File: config.mk
export PLATFORM = ihp-sg13g2
export DESIGN_NAME = coin_start_front
export DESIGN_NICKNAME = d
export VERILOG_FILES = /design/src/rtl/coin_start_front.sv
export SDC_FILE = /design/constraint.sdc
export NUM_CORES = 1
export LEC_CHECK = 0
export BUFFER_PORTS_ARGS = -buffer_cell sg13g2_buf_2
export CAP_MARGIN = 20
export CORE_UTILIZATION = 45
export DETAILED_ROUTE_END_ITERATION = 12
export PLACE_DENSITY_LB_ADDON = 0.05
export SLEW_MARGIN = 20
export SYNTH_ARGS = -nofsm -noshare
export SYNTH_HDL_FRONTEND = slang
export SYNTH_SLANG_ARGS = --single-unit
File: constraint.sdc
create_clock -name clk -period 1.1 [get_ports clk]
set_input_delay 0.33 -clock clk [delete_from_list [all_inputs] [get_ports clk]]
set_output_delay 0.33 -clock clk [all_outputs]
set_load 0.02 [all_outputs]
File: src/rtl/coin_start_front.sv
// coin_start_front: synchronizes and debounces coin/start inputs, keeps a saturating credit count,
// and drives fsm_ctrl's coin/start with a hold-until-acknowledged handshake. Optional macro: SESSION_TIMEOUT_EN.
`default_nettype none

module coin_start_front #(
  parameter int DEBOUNCE_CYCLES = 4,
  parameter int CREDIT_W        = 3,
  parameter int MAX_CREDIT      = 7,
  parameter int TIMEOUT_CYCLES  = 64
) (
  input  logic                clk,
  input  logic                rst,
  input  logic                coin_raw,
  input  logic                start_raw,
  input  logic                lock,
  input  logic                unlock,
  output logic                coin,
  output logic                start,
  output logic [CREDIT_W-1:0] credit,
  output logic                credit_full,
  output logic                overflow,
  output logic                timeout
);

  localparam int                  DW   = $clog2(DEBOUNCE_CYCLES + 1);
  localparam logic [CREDIT_W-1:0] MAXC = CREDIT_W'(MAX_CREDIT);

  typedef enum logic [1:0] {IDLE, COIN_REQ, SESSION, START_REQ} state_t;

  // Bit 0 is the coin channel, bit 1 the start channel.
  logic [1:0]    sync1_q, sync2_q, deb_q, ev_q;
  logic [DW-1:0] cnt_q [2];

  state_t              state_q, state_d;
  logic                pend_q, pend_d;
  logic [CREDIT_W-1:0] credit_q, credit_d;
  logic                overflow_q, overflow_d;
  logic                coin_q, start_q;
  logic                timeout_q, timeout_d;
  logic                dec, expire;
  logic                coin_ev, start_ev;

  assign coin_ev  = ev_q[0];
  assign start_ev = ev_q[1];

  always_ff @(posedge clk) begin
    if (rst) begin
      sync1_q  <= '0;
      sync2_q  <= '0;
      deb_q    <= '0;
      ev_q     <= '0;
      cnt_q[0] <= '0;
      cnt_q[1] <= '0;
    end else begin
      sync1_q <= {start_raw, coin_raw};
      sync2_q <= sync1_q;
      ev_q    <= '0;
      for (int i = 0; i < 2; i++) begin
        if (sync2_q[i] == deb_q[i]) begin
          cnt_q[i] <= '0;
        end else if (cnt_q[i] == DW'(DEBOUNCE_CYCLES - 1)) begin
          // The edge on which the counter would reach the threshold is the flip edge.
          cnt_q[i] <= '0;
          deb_q[i] <= sync2_q[i];
          ev_q[i]  <= sync2_q[i];
        end else begin
          cnt_q[i] <= cnt_q[i] + 1'b1;
        end
      end
    end
  end

`ifdef SESSION_TIMEOUT_EN
  localparam int TW = $clog2(TIMEOUT_CYCLES + 1);
  logic [TW-1:0] tmo_q;

  always_ff @(posedge clk) begin
    if (rst || state_q != SESSION) begin
      tmo_q <= '0;
    end else begin
      tmo_q <= tmo_q + 1'b1;
    end
  end

  assign expire = (state_q == SESSION) && (tmo_q == TW'(TIMEOUT_CYCLES - 1));
`else
  assign expire = 1'b0;
`endif

  always_comb begin
    state_d   = state_q;
    pend_d    = 1'b0;
    dec       = 1'b0;
    timeout_d = 1'b0;
    case (state_q)
      IDLE: begin
        if (credit_q != '0 && lock) begin
          state_d = COIN_REQ;
          dec     = 1'b1;
        end
      end
      COIN_REQ: begin
        if (unlock) begin
          state_d = SESSION;
          pend_d  = start_ev;
        end
      end
      SESSION: begin
        // A real start press wins over a simultaneous timeout expiry.
        if (start_ev || pend_q) begin
          state_d = START_REQ;
        end else if (expire) begin
          state_d   = START_REQ;
          timeout_d = 1'b1;
        end
      end
      START_REQ: begin
        if (lock) begin
          state_d = IDLE;
        end
      end
      default: state_d = IDLE;
    endcase
  end

  always_comb begin
    credit_d   = credit_q;
    overflow_d = 1'b0;
    if (coin_ev && !dec) begin
      if (credit_q == MAXC) begin
        overflow_d = 1'b1;
      end else begin
        credit_d = credit_q + 1'b1;
      end
    end else if (dec && !coin_ev) begin
      credit_d = credit_q - 1'b1;
    end
  end

  always_ff @(posedge clk) begin
    if (rst) begin
      state_q    <= IDLE;
      pend_q     <= 1'b0;
      credit_q   <= '0;
      overflow_q <= 1'b0;
      coin_q     <= 1'b0;
      start_q    <= 1'b0;
      timeout_q  <= 1'b0;
    end else begin
      state_q    <= state_d;
      pend_q     <= pend_d;
      credit_q   <= credit_d;
      overflow_q <= overflow_d;
      coin_q     <= (state_d == COIN_REQ);
      start_q    <= (state_d == START_REQ);
      timeout_q  <= timeout_d;
    end
  end

  assign coin        = coin_q;
  assign start       = start_q;
  assign credit      = credit_q;
  assign credit_full = (credit_q == MAXC);
  assign overflow    = overflow_q;
  assign timeout     = timeout_q;

endmodule

`default_nettype wire

* Word-level counts from Yosys, hierarchy flattened
Memory sizes are Yosys's and may differ from the RTL's.
Index checks and enable logic that the tools add are counted.
** Operators by class
- $add $sub $neg :: 4
- Eq/ne operators :: 11
- Mux-type cells :: 41
- Bitwise logic cells :: 13
- Reduce and logical (&&, ||, !) cells :: 16
** Operator list (count)
- $mux 1 :: 27
- $mux 3 :: 9
- $add 3x1->3 const B :: 3
- $reduce_or 3->1 :: 3
- $mux 2 :: 4
- $pmux 2 s4 :: 1
- $not 1->1 :: 7
- $eq 2x2->1 const B :: 3
- $eq 3x2->1 const B :: 2
- $or 1x1->1 :: 6
- $reduce_and 2->1 :: 3
- $eq 2x1->1 const B :: 2
- $eq 3x3->1 const B :: 1
- $logic_and 1x1->1 :: 3
- $reduce_bool 3->1 :: 1
- $sub 3x1->3 const B :: 1
- $eq 1x1->1 :: 2
- $logic_not 1->1 :: 2
- $logic_not 2->1 :: 1
- $ne 2x2->1 const B :: 1
- $reduce_bool 2->1 :: 1
- $reduce_or 2->1 :: 1
- $logic_or 1x1->1 :: 1
** Word-level totals
- Flip-flop bits (word level) :: 17
- Memory bits (writable) :: 6
- Output and inout bits :: 8
- Word-level logic and storage cells :: 98
- Memories :: 1
** Memory list
- cnt_q :: words 2, bits a word 3, read ports 2, clocked after memory_dff 0, write ports 2, RTL line 32 : logic [DW-1:0] cnt_q [2];

* Longest topological paths before layout
Gate-level depths: netlist of the first run.
- Depth after elaboration :: 8
- Mapped depth :: 5
- Gate-level depth less buffers :: 4

* Least setup slack after synthesis of the first run
No wires, ideal clock.
- Kind :: input port to flip-flop
- Start point :: input lock
- End point :: register credit_q[0], in the netlist credit[0]
- Setup time :: 0.118 ns
- Arrival :: 0.834 ns
- Setup slack :: 0.149 ns
- Stages :: 4
- Buffers on the path :: 0
- Cells stage by stage :: nand2b_2 > nor3_2 > mux2_1 > mux2_1
** On the way
- Cells in the longest elaborated chain, start to end :: 7
- Elaborated cells between the ends (all ways) :: 10
- Classes of those cells :: eq/ne (1); mux (3); reduce/logical (6)
** Ends and longest elaborated chain
- from (decl) :: RTL line 15 : input logic lock,
- $logic_and 1x1->1 * :: RTL line 97 : if (credit_q != '0 && lock) begin
- $mux 1 * :: RTL line 97
- $mux 1 * :: RTL line 95 : case (state_q)
- $logic_not 1->1 :: RTL line 129 : if (coin_ev && !dec) begin
- $logic_and 1x1->1 :: RTL line 129
- $ne 2x2->1 (no source line) or $reduce_bool 2->1 (tied branches)
- $reduce_and 2->1 (no source line)
- to (signal assigned) :: RTL line 152 : credit_q <= credit_d;
- to (decl) :: RTL line 36 : logic [CREDIT_W-1:0] credit_q, credit_d;
Mark *: on every way between the ends. The rest lies on a longest branch, timed or not.
A chain may end at the register's enable or synchronous reset.

* Worst setup path in the final report of the first run
- Start point :: register credit_q[2], in the netlist credit[2]
- End point :: output credit_full
** On the way
- Cells in the longest elaborated chain, start to end :: 1
** Ends and longest elaborated chain
- $eq 3x3->1 :: RTL line 163 : assign credit_full = (credit_q == MAXC);
- to (decl) :: RTL line 20 : output logic credit_full,
No other way between the ends.

==> flow_summary.yaml, run 1 <==
clock_network:
  clkSlewWorstSetupHoldPaths_ns: 0.06
  clock_sinks: 23
  cts_tree: "done"
  cts_root_buffer: "buf_2"
  h-tree-depth: 2
  cts_buffers: 5
  clock_latency_ns: 0.19
  cts_buffer_depth: 2
outcome:
  outcome: "finished, final reports clean"
yosys:
  synth.top_cells.by_count: "23 x dfrbpq_1, 10 x nand2_1, 8 x nor3_1"
  ys_ff_latch: 23
  synth_area_um2: 1882
  yosysSeqAreaShare: 0.5988
  synth_warnings: 1
  synth_area_per_cell_um2: 18.45
  synth_cell_types: 25
  postSynthCellCount: 102
  post-synth-top-area-fraction: 0.5988
  yosys.area.top_type: "dfrbpq_1"
  synth_area_leaders: "dfrbpq_1 60%, nand2_1 3.9%, nor3_1 3.9%"
  synth_flop_cell: "dfrbpq_1"
  synth.most_common_cell: "dfrbpq_1"
sta:
  maxSlewViolCount: 0
  timing_hold_violations_final: 0
  setup_ws_ns: 0.09025
  rsz0062_at_grt: "false"
  fin_crit_sh: 0.9180
  worst_pin_slew_ns: 0.1527
  min_period_ns: 1.010
  slew_headroom: 0.9391
  drv_fanout: 0
  setup-tns-final_ns: 0
  setup_viol: 0
  fmax_ghz: 0.9903
  fin_skew_ns: 0.003475
setup_path:
  worstSetupEndpointType: "primary output"
  critPathMaxFanout: 7
  path_class: "reg2out"
  cp_data_arrival_time_ns: 0.68
  critical_path.startpoint_type: "register"
  critPathRequiredTime_ns: 0.77
placed_design:
  numPlacedInstances: 137
  hpwl_um: 1903
  port_buffers: 12
  gp_congestion: 0.4549
  pre_cts_slack_ns: 0.06256
die:
  rows: 16
  dieWidth_um: 99.66
  initial_core_util: 0.4837
  tapCellCount: 0
  pin_count: 14
  core-area_um2: 3890
  die_height_um: 99.66
  die-area_um2: 9932
min_path:
  min-delay-path-class: "reg2reg"
power:
  vdd_drop_max_mv: 3.436
  cellPowerDensity_nw_per_um2: 649.4
  power.leakage_nw: 108.6
global_routing:
  grtUsageTotal: 0.03939
  grt_pass1_vias: 747
  grt_pass1_wl_um: 4161
  grt_max_degree: 9
  gr-total-overflow: 0
  antenna_found_initial: 0
finish:
  layout.nets: 151
  diodes: 0
  fillers: 229
  synthToLayoutAreaGrowth_pct: 17.36
  final_cells: 144
  drive_gt1_frac: 0.1806
routing:
  drtPass1Iterations: 4
  routedWlPerCell_um: 17.01
  viasPerCell: 5.132
  wl_um: 2449
  drt_iter0_markers: 42
  ant_nets: 0
  drcViolationCount: 0
  via_count: 739
run:
  max_cap_viol_count: 0
-- report_power, final --
group	total, mW	switching, mW	internal (mW)
sequential	1.13	0.00279	1.13
clock	0.259	0.165	0.0937
combinational	0.0419	0.0264	0.0155
-- layout by cell type (no fill, tap or decap) --
cell       n
a21oi_1    7
a221oi_1   1
and2_1     1
buf_1      6
buf_2     18
dfrbpq_1  20
dfrbpq_2   3
inv_1      5
mux2_1     2
nand2_1   10
nand2b_1   3
nand2b_2   1
nand3_1    2
nand4_1    1
nor2_1     6
nor2b_1    7
nor3_1     8
nor3_2     2
nor4_1     3
o21ai_1    6
or2_1      2
or2_2      1
or3_2      1
tiehi     23
tielo      1
xnor2_1    4
-- final cells by class --
class                           count  area [um^2]  share of cell area
Clock buffer                        5        45.36             0.02054
Clock inverter                      1        5.443            0.002465
Inverter                            4        21.77            0.009860
Multi-Input combinational cell     68        667.7              0.3024
Sequential cell                    23         1132              0.5127
Tie cell                           24        174.2             0.07888
Timing Repair Buffer               19        161.5             0.07313
-- logic make-up (layout without fill, tap and decap cells) --
kind of cell              count (synthesis)  after routing  synth area share
and+or+nand+nor                          48             48            0.2343
other                                     2             24          0.007715
muxes                                     2              2           0.01929
AOI/OAI and AO/OA                        14             14           0.07040
buffers and inverters                     9             29           0.03857
xor gates and xnor gates                  4              4           0.03086
DFF                                      23             23            0.5988
-- registers in the layout, summed over array words and instances, names as in the netlist --
signal	count
cnt_q	6
credit	3
deb_q	2
ev_q	2
state_q	2
sync1_q	2
sync2_q	2
coin	1
overflow	1
pend_q	1
start	1
-- through the flow --
step,hold WS [ns],power (mW),util,cell area [um^2]
4_1_cts,0.2687,1.446,0.5662,2203
6_report,0.2657,1.434,0.5676,2208
2_1_floorplan,0.2464,1.184,-,2041
3_3_place_gp,0.2485,1.194,0.5513,2145
5_1_grt,0.2523,1.482,0.5676,2208
3_5_place_dp,0.2503,1.196,0.5513,2145
-- worst max-delay path, cell delays in order, from the launching register on --
cell      delay [ns]
dfrbpq_2        0.24
nand3_1         0.11
inv_1           0.04
buf_2           0.10
-- what timing repair did --
item,in CTS,in global routing
setup buffers,1,0
pin swaps,1,0
hold buffers,0,0
endpoints found under the setup margin,1,1
resized for setup,0,3
-- routing by layer --
metal | GRT usage | routed length [um]
Metal2 | 0.09815 | 1255
Metal5 | 0 | 0
Metal4 | 0 | 66
Metal3 | 0.06359 | 1128
-- final timing paths --
check / slack [ns] / end / startpoint / cells past startpoint
worst max-delay path: 0.09 / credit_full / credit[2] / 3
worst min-delay path: 0.27 / sync2_q[0] / sync1_q[0] / 1
worst max register to register: 0.18 / credit[0] / state_q[0] / 4
worst min register to register: 0.27 / sync2_q[0] / sync1_q[0] / 1
Note: power is estimated with default switching activity, not from simulation.
==> run 2, diff against run 1 <==
--- a/config.mk
+++ b/config.mk
@@ -5,8 +5,9 @@
 export SDC_FILE = /design/constraint.sdc
 export NUM_CORES = 1
 export LEC_CHECK = 0
+export ABC_AREA = 1
 export BUFFER_PORTS_ARGS = -buffer_cell sg13g2_buf_2
-export CAP_MARGIN = 20
+export CAP_MARGIN = 10
 export CORE_UTILIZATION = 45
 export DETAILED_ROUTE_END_ITERATION = 12
 export PLACE_DENSITY_LB_ADDON = 0.05
==> run 2 against run 1 <==
Net effect: die area decreased by 2.2%; synthesized area down 3.4%; sequential power grew 9.7%; register-to-register slack worse by 0.08 ns; largest cell class unchanged.
==> flow_summary.yaml, run 2 <==
sta:
  slew_headroom: 0.9162
  worst_pin_slew_ns: 0.2101
  min_period_ns: 1.019
  rsz0062_at_grt: "false"
  drv_fanout: 0
  setup-tns-final_ns: 0
  maxSlewViolCount: 0
  fin_crit_sh: 0.9267
  fin_skew_ns: 0.01268
  fmax_ghz: 0.9810
  setup_viol: 0
  timing_hold_violations_final: 0
setup_path:
  critPathRequiredTime_ns: 0.77
  cp_data_arrival_time_ns: 0.69
  worstSetupEndpointType: "primary output"
  critPathMaxFanout: 3
  path_class: "reg2out"
  critical_path.startpoint_type: "register"
power:
  cellPowerDensity_nw_per_um2: 813.5
  pwr-share-clk: 0.151
  vdd_drop_max_mv: 6.614
  power.leakage_nw: 108.2
  seq_power_share: 0.689
  combPwrFrac: 0.160
  swShare: 0.2081
  internal_power_mw: 1.424
  p_switching_mw: 0.3740
finish:
  layout.nets: 156
  drive_gt1_frac: 0.2148
  final_cell_mix: "23 x tiehi, 21 x dfrbpq_1, 16 x buf_2"
  fillers: 211
  utilization: 0.5811
  largest_register_ffs: 6
  diodes: 0
  fin_area_um2: 2210
  layout_commonest_cell: "tiehi"
  synthToLayoutAreaGrowth_pct: 21.56
  regMostFlops: "cnt_q"
placed_design:
  placed_area_um2: 2101
  port_buffers: 12
  hpwl_um: 1823
  gp_congestion: 0.4597
clock_network:
  cts_buffer_depth: 2
  cts_tree: "done"
  clock_sinks: 23
  cts_root_buffer: "buf_2"
  clkSlewWorstSetupHoldPaths_ns: 0.07
  h-tree-depth: 2
  clock_latency_ns: 0.21
  cts_hold_buf: 0
  cts_buffers: 5
routing:
  routedWlPerCell_um: 16.03
  wl_metal3_um: 1122
  wl_metal2_um: 1267
  route.metal4.wl_um: 0
  ant_nets: 0
  drtPass1Iterations: 3
  viasPerCell: 4.718
  drt_iter0_markers: 36
  wl_um: 2389
  via_count: 703
  drcViolationCount: 0
yosys:
  synth_cell_types: 22
  synth-xor-area-share: 0.02395
  yosys.area.top_type: "dfrbpq_1"
  synth.most_common_cell: "dfrbpq_1"
  yosys.area_share.simple: 0.2415
  synth_area_um2: 1818
  synth_warnings: 1
  synth_flop_cell: "dfrbpq_1"
  synth.top_cells.by_count: "23 x dfrbpq_1, 14 x inv_1, 11 x nand2_1"
  synth_area_per_cell_um2: 17.65
  post-synth-top-area-fraction: 0.6198
  ys_ff_latch: 23
  synth_compound_area_frac: 0.05689
  muxShareOfSynthArea: 0
  synth_comb_area_leader: "simple AND/OR/NAND/NOR gates"
  synth_area_leaders: "dfrbpq_1 62%, nand2_1 4.4%, inv_1 4.2%"
  postSynthCellCount: 103
  yosysSeqAreaShare: 0.6198
global_routing:
  grt_pass1_vias: 723
  grt_pass1_wl_um: 4053
  gr-total-overflow: 0
  grt_max_degree: 9
  grtUsageTotal: 0.04010
  antenna_found_initial: 0
die:
  tapCellCount: 0
  initial_core_util: 0.4781
  rows: 16
  dieWidth_um: 98.56
  pin_count: 14
  die_height_um: 98.56
  die-area_um2: 9714
  core-area_um2: 3803
run:
  max_cap_viol_count: 0
outcome:
  outcome: "finished, final reports clean"
min_path:
  min-delay-path-class: "reg2reg"
## run 2: cell families after synthesis
logic type | count (synthesis)
and+or+nand+nor | 48
DFF | 23
buffers and inverters | 16
AOI/OAI and AO/OA | 11
xor gates and xnor gates | 3
other | 2
## run 2: path summary, 6_finish.rpt
path / slack [ns] / to / startpoint / depth (start not counted)
max: 0.08 / credit_full / credit[1] / 5
min: 0.27 / cnt_q[0][0] / cnt_q[0][0] / 1
min reg2reg: 0.27 / cnt_q[0][0] / cnt_q[0][0] / 1
max reg2reg: 0.10 / credit[2] / credit[1] / 9
## run 2: layout make-up
cell class | instances | area (um^2) | area share
repair buffers | 20 | 181.4 | 0.08210
multi-input cells | 62 | 593.3 | 0.2685
clock inverters | 1 | 5.443 | 0.002463
tie cells | 24 | 174.2 | 0.07882
flip-flops and latches | 23 | 1130 | 0.5115
inverters | 14 | 79.83 | 0.03612
clock buffers | 5 | 45.36 | 0.02053
## run 2: power by group through the flow
stage,sequential [mW],clock (mW),combinational (mW)
3_3_place_gp,1.26,0,0.264
3_5_place_dp,1.26,0,0.268
5_1_grt,1.24,0.308,0.323
4_1_cts,1.24,0.278,0.288
2_1_floorplan,1.28,0,0.179
6_report,1.24,0.271,0.287
## run 2: per-layer routing
layer | GRT usage | vias to the layer above | part of all wire
Metal1 | - | 412 | -
Metal2 | 0.1000 | 291 | 0.53
Metal3 | 0.06469 | 0 | 0.47
Metal4 | 0 | 0 | 0
Metal5 | 0 | - | 0
## run 2: timing repair
item                                    CTS  global route
gates cloned                              0             0
endpoints found under the hold margin     0             0
resized for setup                         3             4
pin swaps                                 0             1
setup buffers                             2             2
endpoints found under the setup margin    1             1
## run 2: metrics by stage
step / power [mW] / hold slack [ns] / setup slack (ns) / std cells
after detailed placement: 1.531 / 0.2480 / 0.03925 / 139
after floorplan: 1.459 / 0.2355 / 0.1618 / 125
after CTS: 1.802 / 0.2666 / 0.01422 / 147
after global routing: 1.872 / 0.2596 / 0.004227 / 149
final: 1.798 / 0.2653 / 0.08062 / 149
after global placement: 1.527 / 0.2483 / 0.06148 / 139
## run 2: critical path, stage by stage (launching register included)
cell,delay (ns)
dfrbpq_2,0.21
nand2_2,0.05
inv_2,0.04
nand2_2,0.06
inv_2,0.04
buf_8,0.07
==> run 3, diff against run 2 <==
--- a/config.mk
+++ b/config.mk
@@ -6,10 +6,10 @@
 export NUM_CORES = 1
 export LEC_CHECK = 0
 export ABC_AREA = 1
-export BUFFER_PORTS_ARGS = -buffer_cell sg13g2_buf_2
-export CAP_MARGIN = 10
+export CAP_MARGIN = 40
 export CORE_UTILIZATION = 45
 export DETAILED_ROUTE_END_ITERATION = 12
+export DONT_BUFFER_PORTS = 1
 export PLACE_DENSITY_LB_ADDON = 0.05
 export SLEW_MARGIN = 20
 export SYNTH_ARGS = -nofsm -noshare
==> run 3 against run 2 <==
Net effect: cell area fell by 7.5%; clock power fell by 4%; clock skew fell by 0.0081 ns; utilization fell by 4.3 points; combinational power fell by 16%; power fell by 2.5%; non-clock buffer count fell by 17; cell count fell by 11%; sequential share of layout area rose by 4.1 points; routed wire length fell by 7.8%.
==> flow_summary.yaml, run 3 (synthesized netlist as in run 2, its figures left out) <==
power:
  swShare: 0.2008
  internal_power_mw: 1.401
  p_total_mw: 1.753
  cellPowerDensity_nw_per_um2: 857.2
  power.leakage_nw: 114.1
  vdd_drop_max_mv: 7.598
  seq_power_share: 0.713
  combPwrFrac: 0.138
  pwr-share-clk: 0.149
  p_switching_mw: 0.3519
routing:
  wl_metal2_um: 1177
  ant_nets: 0
  drt_iter0_markers: 38
  route.metal4.wl_um: 12
  viasPerCell: 4.902
  wl_metal3_um: 1013
  drtPass1Iterations: 4
  via_count: 647
  wl_um: 2202
  routedWlPerCell_um: 16.68
  drcViolationCount: 0
min_path:
  min-delay-path-class: "in2reg"
  hold_start: "rst"
  hold_depth: 1
  hold_path_end: "sync1_q[0]"
die:
  initial_core_util: 0.4781
  pin_count: 14
  core-area_um2: 3803
  tapCellCount: 0
  die-area_um2: 9714
  die_height_um: 98.56
  rows: 16
  dieWidth_um: 98.56
placed_design:
  gp_congestion: 0.4558
  port_buffers: 0
  hpwl_um: 1707
finish:
  diodes: 0
  layout.nets: 139
  final_cell_mix: "23 x tiehi, 21 x dfrbpq_1, 14 x inv_1"
  utilization: 0.5377
  fillers: 224
  largest_register_ffs: 6
  drive_gt1_frac: 0.1364
  layout_commonest_cell: "tiehi"
  regMostFlops: "cnt_q"
  synthToLayoutAreaGrowth_pct: 12.48
setup_path:
  worst-r2r-setup-slack_ns: 0.19
  critPathMaxStageDelay_ns: 0.22
  worstSetupEndpointType: "primary output"
  r2r.worst_path.cells: 8
  critical_path.startpoint_type: "register"
  reg2reg_from: "credit[2]"
  crit_slowest_cell: "dfrbpq_2"
  critPathRequiredTime_ns: 0.77
  path_class: "reg2out"
  path_cells: "nand2_1 > inv_1 > nand2_2 > inv_2"
  critPathMaxFanout: 4
  cp_data_arrival_time_ns: 0.69
  rr_endpoint: "credit[2]"
outcome:
  outcome: "finished, final reports clean"
clock_network:
  cts_buffer_depth: 2
  cts_buffers: 5
  cts_tree: "done"
  h-tree-depth: 2
  cts_hold_buf: 0
  clock_latency_ns: 0.20
  cts_root_buffer: "buf_2"
  clkSlewWorstSetupHoldPaths_ns: 0.07
  clock_sinks: 23
sta:
  fin_crit_sh: 0.9240
  worst_hold_slack_ns: 0.1781
  maxSlewViolCount: 0
  drv_fanout: 0
  slew_headroom: 0.9220
  setup_viol: 0
  rsz0062_at_grt: "false"
  setup-tns-final_ns: 0
  fmax_ghz: 0.9838
  worst_pin_slew_ns: 0.1956
  fin_skew_ns: 0.004611
  timing_hold_violations_final: 0
  min_period_ns: 1.016
run:
  max_cap_viol_count: 0
global_routing:
  gr-total-overflow: 0
  grt_max_degree: 12
  antenna_found_initial: 0
  grt_pass1_vias: 646
  grt_pass1_wl_um: 3780
  grtUsageTotal: 0.03755
-- run 3: cell types whose count changed in the layout (fill, tap and decap cells not counted) --
| cell | before | now |
|---|---|---|
| nand2_1 | 9 | 10 |
| inv_2 | 2 | 1 |
| nand2_2 | 8 | 7 |
| buf_2 | 16 | 5 |
| buf_8 | 1 | 0 |
| buf_1 | 8 | 3 |
| inv_1 | 13 | 14 |
-- run 3: worst max-delay path by stage --
| stage | startpoint | endpoint |
|---|---|---|
| after floorplan | lock | credit[2] |
| final | credit[1] | credit_full |
| after CTS | credit[1] | credit_full |
| after detailed placement | lock | credit[1] |
| after global placement | lock | credit[1] |
| after global routing | credit[1] | credit_full |
-- run 3: final cells by class --
| class | instances | area (um^2) | share of cell area |
|---|---|---|---|
| timing repair buffer | 3 | 21.77 | 0.01065 |
| inverter | 14 | 78.02 | 0.03815 |
| multi-input combinational | 62 | 589.7 | 0.2884 |
| tie | 24 | 174.2 | 0.08518 |
| clock buffer | 5 | 45.36 | 0.02218 |
| clock inverter | 1 | 5.443 | 0.002662 |
| sequential | 23 | 1130 | 0.5528 |
-- run 3: timing repair --
action                     in CTS  in global routing
setup buffers                   0                  0
setup endpoints to repair       1                  1
gates resized for setup         1                  3
-- run 3: stage by stage --
step	std cells	setup slack [ns]	area, um^2
6_report	132	0.08355	2045
2_1_floorplan	125	0.1618	1978
3_3_place_gp	126	0.1196	1985
5_1_grt	132	0.00001699	2045
3_5_place_dp	126	0.09045	1985
4_1_cts	132	0.02061	2038
-- run 3: power by group through the flow --
stage	registers, mW	logic [mW]	clock network [mW]
2_1_floorplan	1.28	0.179	0
3_3_place_gp	1.27	0.239	0
3_5_place_dp	1.27	0.242	0
4_1_cts	1.24	0.243	0.277
5_1_grt	1.25	0.272	0.310
6_report	1.25	0.242	0.260
-- run 3: routing by layer --
layer,up-vias,track usage,part of all wire
Metal2,265,0.09381,0.53
Metal3,6,0.06045,0.46
Metal5,-,0,0
Metal1,376,-,-
Metal4,0,0,0.0054
-- run 3: critical path, delay by kind of cell, from the launching register on --
family	cells	cell delay, ns
AND/OR/NAND/NOR	2	0.14
buffers and inverters	2	0.13
flip-flops	1	0.22
